## src/rtl/spi_cmd_unpacker.sv

```systemverilog
// Unpacks 32-bit host command words from a standard-read FIFO into 16-bit SPI
// commands (low half first), substituting an idle filler and counting underruns.
module spi_cmd_unpacker #(
    parameter int unsigned CMDS_PER_FRAME = 35,
    parameter logic [15:0] IDLE_CMD       = 16'hFF00
) (
    input  logic        spi_clk,
    input  logic        fifo_reset,
    input  logic [31:0] fifo_dout,
    input  logic        fifo_empty,
    output logic        fifo_rden,
    input  logic        frame_start,
    input  logic        cmd_req,
    output logic [15:0] cmd_data,
    output logic        cmd_valid,
    output logic [5:0]  cmd_slot,
    output logic        underrun,
    output logic [15:0] underrun_count
);

    typedef enum logic [1:0] {FETCH, WAIT, HAVE_LO, HAVE_HI} state_t;

    localparam logic [5:0] LAST_SLOT = 6'(CMDS_PER_FRAME - 1);

    state_t      r_state;
    logic [31:0] r_word;
    logic [15:0] r_cmd_data;
    logic        r_cmd_valid;
    logic [5:0]  r_slot;
    logic        r_underrun;
    logic [15:0] r_underrun_count;
    logic        w_rden;

    // Reads are issued from FETCH, or on the request that consumes the high half.
    always_comb begin
        w_rden = 1'b0;
        if (!fifo_reset && !fifo_empty)
            w_rden = (r_state == FETCH) || (r_state == HAVE_HI && cmd_req);
    end

    always_ff @(posedge spi_clk or posedge fifo_reset) begin
        if (fifo_reset) begin
            r_state          <= FETCH;
            r_word           <= '0;
            r_cmd_data       <= IDLE_CMD;
            r_cmd_valid      <= 1'b0;
            r_slot           <= '0;
            r_underrun       <= 1'b0;
            r_underrun_count <= '0;
        end else begin
            case (r_state)
                FETCH: begin
                    if (!fifo_empty)
                        r_state <= WAIT;
                end
                WAIT: begin
                    r_word      <= fifo_dout;
                    r_cmd_data  <= fifo_dout[15:0];
                    r_cmd_valid <= 1'b1;
                    r_state     <= HAVE_LO;
                end
                HAVE_LO: begin
                    if (cmd_req) begin
                        r_cmd_data <= r_word[31:16];
                        r_state    <= HAVE_HI;
                    end
                end
                HAVE_HI: begin
                    if (cmd_req) begin
                        r_cmd_data  <= IDLE_CMD;
                        r_cmd_valid <= 1'b0;
                        r_state     <= fifo_empty ? FETCH : WAIT;
                    end
                end
                default: r_state <= FETCH;
            endcase

            if (cmd_req && !r_cmd_valid) begin
                r_underrun <= 1'b1;
                if (r_underrun_count != '1)
                    r_underrun_count <= r_underrun_count + 16'd1;
            end

            // A request coincident with frame_start occupies slot 0.
            if (frame_start)
                r_slot <= cmd_req ? 6'd1 : '0;
            else if (cmd_req)
                r_slot <= (r_slot == LAST_SLOT) ? '0 : r_slot + 6'd1;
        end
    end

    assign fifo_rden      = w_rden;
    assign cmd_data       = r_cmd_data;
    assign cmd_valid      = r_cmd_valid;
    assign cmd_slot       = r_slot;
    assign underrun       = r_underrun;
    assign underrun_count = r_underrun_count;

endmodule

```

## config.mk

```make
export PLATFORM = asap7
export DESIGN_NAME = spi_cmd_unpacker
export DESIGN_NICKNAME = d
export VERILOG_FILES = /design/src/rtl/spi_cmd_unpacker.sv
export SDC_FILE = /design/constraint.sdc
export NUM_CORES = 1
export LEC_CHECK = 0
export ABC_CLOCK_PERIOD_IN_PS = 1054
export BUFFER_PORTS_ARGS = -buffer_cell BUFx4_ASAP7_75t_R
export CORE_ASPECT_RATIO = 0.5
export CORE_MARGIN = 1
export CORE_UTILIZATION = 50
export CORNER = WC
export DETAILED_ROUTE_END_ITERATION = 10
export GPL_ROUTABILITY_DRIVEN = 0
export PLACE_DENSITY = 0.8
export SKIP_LAST_GASP = 1
export SLEW_MARGIN = 0
export SYNTH_ARGS = -nofsm -noshare
export SYNTH_HDL_FRONTEND = slang
export SYNTH_SLANG_ARGS = --single-unit
export TNS_END_PERCENT = 20
```

## constraint.sdc

```tcl
# times in ps, capacitances in fF
create_clock -name spi_clk -period 1054 [get_ports spi_clk]
set_input_delay 105.4 -clock spi_clk [delete_from_list [all_inputs] [get_ports spi_clk]]
set_output_delay 105.4 -clock spi_clk [all_outputs]
set_load 10 [all_outputs]
```

# Word level (Yosys, flattened, before mapping)
# Cells that the tools add are included.
# classes
addsub	2
multipliers	0
div	0
magnitude_cmp	0
eq_ne	8
shifts	0
n_mux	15
bitwise	0
n_reduce_logical	15
# op_table
op	n
$pmux 16 s3	1
$mux 16	2
$mux 6	3
$add 16x1->16 const B	1
$ne 16x16->1 const B	1
$pmux 2 s4	1
$add 6x1->6 const B	1
$eq 6x6->1 const B	1
$mux 2	3
$ne 2x2->1 const B	3
$reduce_and 3->1	2
$eq 2x2->1 const B	2
$mux 1	4
$reduce_and 2->1	2
$reduce_bool 2->1	2
$logic_and 1x1->1	3
$logic_not 1->1	3
$reduce_bool 3->1	1
$eq 2x1->1 const B	1
$logic_not 2->1	1
$pmux 1 s2	1
$logic_or 1x1->1	1
# word_totals
reg_bits	74
latch_bits	0
ram_bits	0
romBits	0
inputBits	37
output_inout_bits	41
wordCells	47
memories	0

# Longest topological paths before layout
# Gate-level depths: netlist of run 1.
# depth
depth_word	4
mapped_depth	5
mapped_depth_nobuf	4

# Worst setup path after synthesis of run 1
# No wires, ideal clock.
# synth_timing
kind	reg2reg
startpoint	reg r_underrun_count[6] (netlist: underrun_count[6])
endpoint	reg r_underrun_count[14] (netlist: underrun_count[14])
setup_time_ps	42.0
t_arrival_ps	384.3
required_ps	1012.0
path_slack_ps	627.8
path_stages_with_launch	5
path_buffers	0
period_less_slack_ps	426.2
path_cell_list	DFFASRHQNx1 OR4x2 OR5x1 OR5x1 XNOR2x1
# synth_between
elab_chain_len	2
elab_cells_between_ends	3
cone_classes	1 x add/sub; 1 x eq/ne; 1 x reduce/logical
# synth_rtl
element	line_no	text
from (decl)	31	logic [15:0] r_underrun_count;
from (signal assigned)	81	r_underrun_count <= r_underrun_count + 16'd1;
parallel branches: the longest is 2 deep, another holds $add 16x1->16	-	
# Several ways; the timed one is not identified.
# A chain may end at the register's enable or synchronous reset.

# Final worst setup path of run 1
# layout_timing
startpoint	reg r_state[1]
endpoint	out fifo_rden
# layout_between
elab_chain_len	4
elab_cells_between_ends	5
cone_classes	1 x eq/ne; 1 x mux; 3 x reduce/logical
# layout_rtl
element	line_no	text
from (decl)	25	state_t r_state;
from (signal assigned)	72	r_state <= fifo_empty ? FETCH : WAIT;
$eq 2x2->1	38	w_rden = (r_state == FETCH) || (r_state == HAVE_HI && cmd_req);
$logic_and 1x1->1	38	
$logic_or 1x1->1 (*)	38	
$mux 1 (*)	37	if (!fifo_reset && !fifo_empty)
to (decl)	11	output logic fifo_rden,
# Mark *: on every way between the ends. The rest lies on a longest branch, timed or not.

==> results of run 1 <==
worst register-to-register path: stages, from the launching register on:
cell,delay [ps]
DFFASRHQNx1,137
INVx1,95
NAND2x1,152
BUFx2,126
OA222x2,91
Yosys cell counts, types with 3 or more instances:
| cell | n |
|---|---|
| XNOR2x2 | 9 |
| DFFASRHQNx1 | 58 |
| OA211x2 | 3 |
| BUFx2 | 14 |
| NOR2x1 | 6 |
| XNOR2x1 | 5 |
| AND3x1 | 5 |
| OR5x1 | 7 |
| OR4x1 | 3 |
| AND2x2 | 4 |
| AOI211x1 | 3 |
| INVx1 | 48 |
| AOI22x1 | 6 |
| OR3x1 | 14 |
| AO21x1 | 5 |
| OAI21x1 | 10 |
| OA21x2 | 22 |
| AO222x2 | 8 |
| OR4x2 | 5 |
| OA222x2 | 8 |
| AOI21x1 | 4 |
| NAND2x1 | 24 |
per-layer routing:
metal / global-route usage / up-vias / wire length, um
M4: 0.0407 / 59 / 84
M7: 0 / - / 0
M2: 0.176 / 1683 / 303
M6: 0 / 0 / 0
M1: - / 1159 / -
M5: 0.0431 / 0 / 51
M3: 0.151 / 219 / 410
logic make-up after synthesis:
| logic type | share of synthesized area |
|---|---|
| xor gates and xnor gates | 0.0535 |
| and+or+nand+nor | 0.158 |
| DFF | 0.508 |
| buffers and inverters | 0.0721 |
| AOI/OAI and AO/OA | 0.208 |
| other | 0.00101 |
power by group:
part | leakage [uW] | internal (uW) | total, uW | switching [uW]
Clock | 0.0351 | 27.0 | 44.7 | 17.7
Combinational | 0.409 | 54.1 | 130 | 75.3
Sequential | 0.142 | 72.8 | 89.6 | 16.7
Total | 0.587 | 154 | 264 | 110
final timing paths:
kind                                   startpoint                  endpoint  slack, ps  cells after the start
min reg2reg                  underrun$_DFFE_PP0P_      underrun$_DFFE_PP0P_         82                      1
min                                   frame_start   cmd_slot[1]$_DFFE_PP0P_         36                      2
max reg2reg                r_state[0]$_DFFE_PP0P_  cmd_data[13]$_DFFE_PP1P_        424                      4
max                        r_state[1]$_DFFE_PP0P_                 fifo_rden        419                      5
max in group asynchronous              fifo_reset  cmd_data[13]$_DFFE_PP1P_        836                      2
min in group asynchronous              fifo_reset   cmd_slot[5]$_DFFE_PP0P_         95                      2
metrics by stage:
stage | hold WS (ps) | instances
finish | 36.3 | 463
global route | 30.1 | 463
CTS | 33.8 | 463
detailed placement | 82.0 | 447
global placement | 82.2 | 447
floorplan | 78.2 | 334
cell usage in the layout (no fill, tap or decap):
master        n
BUFx4        86
DFFASRHQNx1  58
TIEHIx1      58
INVx1        47
NAND2x1      24
OA21x2       22
OR3x1        14
OAI21x1      10
XNOR2x2       9
AO222x2       8
OA222x2       8
OR5x1         7
NOR2x1        6
AOI22x1       6
OR4x2         5
XNOR2x1       5
AO21x1        5
AND3x1        5
AND2x2        4
AOI21x1       4
BUFx2         4
OR4x1         3
AOI211x1      3
OA211x2       3
BUFx8         3
OR2x2         2
NOR3x1        2
BUFx10        2
AO22x1        1
INVx3         1
sequential cells by signal (all words and copies together), names as in the netlist:
name	flops
r_state	2
cmd_data	16
r_word	16
underrun_count	16
cmd_valid	1
underrun	1
cmd_slot	6
layout make-up:
type                            count  area [um2]  area share
Inverter                           48        2.13      0.0379
Tap cell                           48        1.40      0.0249
Sequential cell                    58        22.0       0.391
Timing Repair Buffer               79        8.00       0.142
Tie cell                           58        2.54      0.0451
Multi-Input combinational cell    156        18.2       0.323
Clock buffer                       16        2.00      0.0355
==> impl_metrics.tcl, run 1 <==
set metrics [dict create \
    crit_family "buffers and inverters" \
    final.setup.worst_slack_ps 419 \
    synth.distinct_cells 26 \
    path_buf_inv 3 \
    finalHoldViolations 0 \
    period_needed_ps 635 \
    drc 0 \
    crit_path_start_kind "flip-flop" \
    crit_fanout 24 \
    yosysWarningCount 1 \
    design_area_um2 56.2 \
    yosys_most_used_dff "DFFASRHQNx1" \
    timing.fmax_mhz 1570 \
    yosysSeqAreaShare 0.508 \
    dieHeight_um 8.58 \
    cts_root_buf "BUFx4" \
    antenna_cells 0 \
    wl_um 850 \
    outcome "finished, final reports clean" \
    synth_top_cell_by_area "DFFASRHQNx1" \
    initial_utilization 0.509 \
    worst_setup_path_end_kind "output port" \
    cts_tree "built" \
    io_buffers 77 \
    vias 3120 \
    synth_cells 277 \
    place_ws_ps 433 \
    ctsHoldBuffers 0 \
    cts_made_buffers 9 \
    ant_nets 0 \
    routedWlPerCell_um 1.84 \
    dpl_cell_area_um2 54.2 \
    ir_drop_v 0.00116 \
    postCtsSetupBuffers 0 \
    dr.pass1.iters 4 \
    rsz0062_at_grt "false" \
    tns_ps 0 \
    fill_cells 419 \
    rows 24 \
    ctsLongestPathBuffers 2 \
    min_path_type "in -> reg" \
    syn_area_um2 43.3 \
    syn_area_per_cell_um2 0.156 \
    gr-total-overflow 0 \
    grt_max_degree 59 \
    clk_pin_slew_worst_paths_ps 30 \
    async_flop_share 1.00 \
    power.total_uw 264 \
    drtIter0Drc 111 \
    hpwl_um 646 \
    drive_gt1_frac 0.378 \
    fin_crit_sh 0.603 \
    cts.sinks 58 \
    path_class "reg -> out" \
    fin_skew_ps 5.13 \
    relSlewSlack 0.155 \
    powerDensity_nw_per_um2 4700 \
    via_per_inst 6.74 \
    core_area_um2 85.0 \
    top_level_ports 78 \
    cpPeakStageDelay_ps 116 \
    tightestPinTransition_ps 270 \
    maxCapViolCount 0 \
    critPathArrivalTime_ps 530 \
    dieWidth_um 15.2 \
    nNetsFinal 447 \
    grt_usage 0.0830 \
    area_growth_pct 29.8 \
    htreeDepth 3 \
    dieArea_um2 130 \
    synth_top_area_frac 0.508 \
    ys_ff_latch 58 \
    critPathSlowestCell "INVx1" \
    worstPathCellList "BUFx2, INVx1, OA21x2, NOR3x1, BUFx4" \
    p_leak_uw 0.587 \
    drv_slew 0 \
    post-route-util 0.661 \
    cts_resized 0 \
    crit_required_ps 949 \
    clock_latency_ps 89 \
    synth_area_leaders "DFFASRHQNx1 51%, OA21x2 5.2%, INVx1 4.8%, NAND2x1 4.8%, XNOR2x2 3.3%" \
    grt_pass1_wl_um 1380 \
    grt_pass1_vias 2958 \
    setup_violations 0 \
]
Power figures use the tool's default switching activity.
==> inputs of run 2 (changes only) <==
--- a/config.mk
+++ b/config.mk
@@ -5,15 +5,15 @@
 export SDC_FILE = /design/constraint.sdc
 export NUM_CORES = 1
 export LEC_CHECK = 0
-export ABC_CLOCK_PERIOD_IN_PS = 1054
+export ABC_CLOCK_PERIOD_IN_PS = 540
 export BUFFER_PORTS_ARGS = -buffer_cell BUFx4_ASAP7_75t_R
 export CORE_ASPECT_RATIO = 0.5
 export CORE_MARGIN = 1
-export CORE_UTILIZATION = 50
+export CORE_UTILIZATION = 49
 export CORNER = WC
 export DETAILED_ROUTE_END_ITERATION = 10
 export GPL_ROUTABILITY_DRIVEN = 0
-export PLACE_DENSITY = 0.8
+export PLACE_DENSITY = 0.81
 export SKIP_LAST_GASP = 1
 export SLEW_MARGIN = 0
 export SYNTH_ARGS = -nofsm -noshare
==> constraint.sdc (replaced) <==
# times in ps, capacitances in fF
create_clock -name spi_clk -period 540 [get_ports spi_clk]
set_input_delay 54 -clock spi_clk [delete_from_list [all_inputs] [get_ports spi_clk]]
set_output_delay 54 -clock spi_clk [all_outputs]
set_load 10 [all_outputs]
==> run 2 against run 1 <==
Critical path depth is 1 lower. Cell count is 1.1% higher. Register-to-register slack worse by 320 ps. Critical endpoint unchanged. Final area is 0.73% higher. Worst setup slack worse by 370 ps. Sequential power is 95% higher. Total power is 96% higher. Worst hold slack worse by 27 ps. Critical path type unchanged. Die area is 1.7% higher. Clock-buffer cell count is 1 lower. Wire length is 2.5% higher. Via count is 3.2% higher.
==> impl_metrics.tcl, run 2 (synthesis results as in run 1) <==
set metrics [dict create \
    drc 0 \
    outcome "finished, final reports clean" \
    powerDensity_nw_per_um2 9160 \
    cts.sinks 58 \
    grt_pass1_vias 3014 \
    clk_pin_slew_worst_paths_ps 30 \
    p_leak_uw 0.593 \
    critPathArrivalTime_ps 442 \
    wl_m2_um 301 \
    cts_tree "built" \
    top_level_ports 78 \
    drive_gt1_frac 0.388 \
    reg2reg_from "underrun_count[6]$_DFFE_PP0P_" \
    htreeDepth 3 \
    period_needed_ps 496 \
    relSlewSlack 0.131 \
    rows 24 \
    power_switching_uw 215 \
    final_common_cell "BUFx4" \
    initial_utilization 0.505 \
    ant_nets 0 \
    vias 3219 \
    dieArea_um2 132 \
    fin_crit_sh 0.919 \
    swShare 0.415 \
    cts_made_buffers 9 \
    gr-total-overflow 0 \
    dieHeight_um 8.65 \
    area_growth_pct 30.7 \
    clock_latency_ps 88 \
    via_per_inst 6.88 \
    nNetsFinal 453 \
    ir_drop_v 0.00286 \
    timing.fmax_mhz 2020 \
    layout_common_cells "86 x BUFx4, 58 x DFFASRHQNx1, 58 x TIEHIx1" \
    wl_m4_um 89 \
    drv_slew 0 \
    setup_violations 0 \
    core_area_um2 85.7 \
    finalHoldViolations 0 \
    cts_root_buf "BUFx4" \
    p_int_uw 303 \
    maxCapViolCount 0 \
    crit_fanout 12 \
    combinationalPowerShare 0.496 \
    crit_required_ps 486 \
    antenna_cells 0 \
    rsz0062_at_grt "false" \
    routedWlPerCell_um 1.86 \
    fill_cells 424 \
    drtIter0Drc 134 \
    dpl_cell_area_um2 54.4 \
    final.setup.worst_slack_ps 44.0 \
    m3_length_um 428 \
    dr.pass1.iters 4 \
    fin_skew_ps 5.80 \
    min_path_type "in -> reg" \
    dieWidth_um 15.3 \
    io_buffers 77 \
    grt_pass1_wl_um 1410 \
    ctsLongestPathBuffers 2 \
    place_ws_ps 102 \
    crit_path_start_kind "flip-flop" \
    grt_usage 0.0832 \
    seq_power_share 0.338 \
    wl_um 871 \
    hold_start "fifo_dout[26]" \
    grt_max_degree 59 \
    startpoint "r_state[1]$_DFFE_PP0P_" \
    path_class "reg -> out" \
    design_area_um2 56.6 \
    worst_setup_path_end_kind "output port" \
    tns_ps 0 \
    hpwl_um 655 \
    clock_power_share 0.167 \
    tightestPinTransition_ps 278 \
]
[run 2: cell types whose count changed in the layout (fill, tap and decap cells not counted), sizes merged]
| cell | delta |
|---|---|
| BUF | +5 |
[run 2: layout make-up]
class / instances / area, um2 / area share
clock buffers: 15 / 1.95 / 0.0345
inverters: 48 / 2.14 / 0.0379
flip-flops and latches: 58 / 22.0 / 0.388
tie cells: 58 / 2.54 / 0.0448
repair buffers: 85 / 8.44 / 0.149
multi-input cells: 156 / 18.2 / 0.321
well taps: 48 / 1.40 / 0.0247
[run 2: timing repair]
action	in CTS	in global routing
hold endpoints to repair	1	0
hold buffers	1	0
setup buffers	0	2
setup endpoints to repair	0	1
resized for setup	0	1
[run 2: per-layer routing]
metal / share of wire / GRT usage
M2: 0.35 / 0.176
M3: 0.49 / 0.158
M6: 0 / 0
M4: 0.10 / 0.0400
M7: 0 / 0
M5: 0.060 / 0.0376
[run 2: final timing paths]
kind	to	cells after the start	slack, ps
setup / recovery	fifo_rden	4	44
hold / removal	r_word[26]$_DFFE_PP0P_	2	9
setup reg to reg	underrun_count[14]$_DFFE_PP0P_	4	103
hold reg to reg	underrun$_DFFE_PP0P_	1	83
max in group asynchronous	cmd_data[13]$_DFFE_PP1P_	2	365
min in group asynchronous	r_word[24]$_DFFE_PP0P_	2	46
[run 2: power groups by stage]
stage,clock (uW),combinational (uW),sequential [uW]
6_report,86.5,257,175
5_1_grt,91.1,266,177
4_1_cts,87.5,253,176
3_5_place_dp,0,253,178
3_3_place_gp,0,250,177
2_1_floorplan,0,208,171
[run 2: metrics by stage]
stage	cells	total power [uW]	utilization	hold WS, ps
6_report	468	519	0.660	9.27
5_1_grt	468	534	0.660	1.01
4_1_cts	466	517	0.659	6.88
3_5_place_dp	450	431	0.635	82.6
3_3_place_gp	450	427	0.635	81.4
2_1_floorplan	334	379	-	44.7
[run 2: worst max-delay path, cell delays in order, from the launching register on]
cell,delay [ps]
DFFASRHQNx1,141
INVx2,73
OA21x2,56
NOR3x1,23
BUFx4,58
==> inputs of run 3 (changes only) <==
--- a/config.mk
+++ b/config.mk
@@ -5,14 +5,18 @@
 export SDC_FILE = /design/constraint.sdc
 export NUM_CORES = 1
 export LEC_CHECK = 0
+export ABC_AREA = 1
 export ABC_CLOCK_PERIOD_IN_PS = 540
 export BUFFER_PORTS_ARGS = -buffer_cell BUFx4_ASAP7_75t_R
+export CELL_PAD_IN_SITES_DETAIL_PLACEMENT = 0
+export CELL_PAD_IN_SITES_GLOBAL_PLACEMENT = 1
 export CORE_ASPECT_RATIO = 0.5
 export CORE_MARGIN = 1
-export CORE_UTILIZATION = 49
+export CORE_UTILIZATION = 39
 export CORNER = WC
 export DETAILED_ROUTE_END_ITERATION = 10
 export GPL_ROUTABILITY_DRIVEN = 0
+export MAX_ROUTING_LAYER = M5
 export PLACE_DENSITY = 0.81
 export SKIP_LAST_GASP = 1
 export SLEW_MARGIN = 0
==> run 3 against run 2 <==
Worst hold slack worse by 3.1 ps. Global-route usage up 0.38 points. Sequential cell count unchanged. Worst setup slack better by 31 ps. Final area up 7.1%. First-iteration DRC count down 26%. Total power up 0.96%. Sequential power down 5%. Via count up 1.6%. Synthesized area up 7.5%. Non-clock buffer count up 14. Largest power group unchanged.
==> impl_metrics.tcl, run 3 <==
set metrics [dict create \
    outcome "finished, final reports clean" \
    ys_top_cells_by_count "62 x INVx1, 58 x DFFASRHQNx1, 48 x NOR2x1, 39 x AO21x1, 39 x NAND2x1" \
    yosysWarningCount 1 \
    clock_power_share 0.137 \
    async_flop_share 1.00 \
    antenna_cells 0 \
    yosysSeqAreaShare 0.472 \
    drc 0 \
    dieHeight_um 9.73 \
    htreeDepth 3 \
    grt_pass1_vias 3244 \
    powerDensity_nw_per_um2 8630 \
    drv_slew 0 \
    finalHoldViolations 0 \
    synth_area_leaders "DFFASRHQNx1 47%, NOR2x1 9.0%, AO21x1 7.3%, NAND2x1 7.3%, INVx1 5.8%" \
    fin_cells 556 \
    fill_cells 662 \
    yosys_most_used_dff "DFFASRHQNx1" \
    drtIter0Drc 99 \
    fin_skew_ps 6.05 \
    synth_top_area_frac 0.472 \
    crit_required_ps 486 \
    layout_common_cells "86 x BUFx4, 61 x INVx1, 58 x DFFASRHQNx1, 58 x TIEHIx1, 48 x NOR2x1" \
    drive_gt1_frac 0.306 \
    timing.fmax_mhz 2150 \
    dr.pass1.iters 3 \
    period_needed_ps 465 \
    cts.sinks 58 \
    cts_root_buf "BUFx4" \
    synth.distinct_cells 26 \
    syn_area_um2 46.6 \
    relSlewSlack 0.381 \
    clk_pin_slew_worst_paths_ps 33 \
    via_per_inst 5.88 \
    nNetsFinal 532 \
    grt_usage 0.0871 \
    final.setup.worst_slack_ps 75.4 \
    tightestPinTransition_ps 198 \
    tns_ps 0 \
    ctsLongestPathBuffers 2 \
    postCtsSetupBuffers 0 \
    top_level_ports 78 \
    synth.most_common_cell "INVx1" \
    routedWlPerCell_um 1.57 \
    setup_violations 0 \
    p_int_uw 278 \
    clock_latency_ps 91 \
    cts_made_buffers 9 \
    wl_um 874 \
    area_growth_pct 30.2 \
    fin_crit_sh 0.860 \
    ys_ff_latch 58 \
    rsz0062_at_grt "false" \
    hpwl_um 677 \
    min_path_type "in -> reg" \
    worst_setup_path_end_kind "output port" \
    crit_path_start_kind "flip-flop" \
    dieArea_um2 170 \
    cts_tree "built" \
    ir_drop_v 0.00238 \
    syn_area_per_cell_um2 0.135 \
    initial_utilization 0.400 \
    core_area_um2 116 \
    grt_max_degree 59 \
    maxCapViolCount 0 \
    seq_power_share 0.318 \
    gr-total-overflow 0 \
    crit_fanout 12 \
    synth_cells 344 \
    p_leak_uw 0.626 \
    place_inst 524 \
    grt_pass1_wl_um 1480 \
    synth_top_cell_by_area "DFFASRHQNx1" \
    dieWidth_um 17.5 \
    vias 3270 \
    swShare 0.468 \
    combinationalPowerShare 0.544 \
    place_ws_ps 126 \
    path_class "reg -> out" \
    critPathArrivalTime_ps 411 \
    io_buffers 77 \
    final_common_cell "BUFx4" \
    rows 28 \
    ant_nets 0 \
    power_switching_uw 245 \
]
-- run 3: changes by cell type after synthesis, sizes merged, moves of 11 or more --
cell / before / now
AND2: 4 / 16
OA21: 22 / 2
NOR2: 6 / 50
AO21: 5 / 39
OR3: 14 / 1
XOR2: 0 / 11
XNOR2: 14 / 0
NAND2: 24 / 40
INV: 48 / 65
-- run 3: cell families (layout without fill, tap and decap cells) --
| family | after synthesis | count (layout) | share of synthesized area |
|---|---|---|---|
| compound gates | 76 | 76 | 0.169 |
| xor+xnor | 11 | 11 | 0.0379 |
| buf+inv | 81 | 180 | 0.0877 |
| flops | 58 | 58 | 0.472 |
| other cells | 1 | 58 | 0.000939 |
| simple gates | 117 | 117 | 0.232 |
-- run 3: routing by layer --
metal  wire length, um  track usage
M7                   0            -
M6                   0            -
M5                  44       0.0248
M3                 421        0.129
M2                 359        0.147
M4                  49       0.0273
-- run 3: critical path: stages (launching register included) --
cell         delay, ps
DFFASRHQNx1         96
BUFx2               56
NOR2x1              34
AO21x1              41
AND3x1              40
BUFx4               52
-- run 3: layout make-up --
type | count | area (um2) | area share
clock buffer | 9 | 0.919 | 0.0151
clock inverter | 7 | 0.656 | 0.0108
inverter | 65 | 2.95 | 0.0486
multi-input combinational | 204 | 20.5 | 0.337
sequential | 58 | 22.0 | 0.363
tap | 56 | 1.63 | 0.0269
tie | 58 | 2.54 | 0.0418
timing repair buffer | 99 | 9.51 | 0.157
-- run 3: worst paths after layout --
path	start	endpoint	slack, ps	cells after the start
min	frame_start	cmd_slot[0]$_DFFE_PP0P_	6	3
min in group asynchronous	fifo_reset	underrun_count[2]$_DFFE_PP0P_	39	3
max reg2reg	underrun_count[1]$_DFFE_PP0P_	underrun_count[11]$_DFFE_PP0P_	124	6
min reg2reg	underrun$_DFFE_PP0P_	underrun$_DFFE_PP0P_	82	1
max in group asynchronous	fifo_reset	cmd_data[15]$_DFFE_PP1P_	408	3
max	r_state[1]$_DFFE_PP0P_	fifo_rden	75	5
-- run 3: what timing repair did --
| item | in CTS | in global routing |
|---|---|---|
| hold buffers | 15 | 1 |
| resized for setup | 0 | 0 |
| hold endpoints to repair | 15 | 1 |
| setup endpoints to repair | 0 | 0 |
-- run 3: power groups by stage --
stage / clock [uW] / sequential, uW / combinational [uW]
after floorplan: 0 / 167 / 236
after global placement: 0 / 169 / 285
after CTS: 73.3 / 167 / 287
final: 71.9 / 167 / 285
after detailed placement: 0 / 169 / 285
after global routing: 76.5 / 169 / 298
-- run 3: per-stage QoR --
| step | instance area (um2) | total power (uW) | util | hold WS, ps |
|---|---|---|---|---|
| after global placement | 57.9 | 453 | 0.498 | 81.8 |
| after CTS | 60.6 | 527 | 0.521 | 1.17 |
| final | 60.6 | 524 | 0.521 | 6.21 |
| after detailed placement | 57.9 | 454 | 0.498 | 82.1 |
| after floorplan | 49.1 | 403 | - | 59.3 |
| after global routing | 60.6 | 543 | 0.521 | 0.253 |
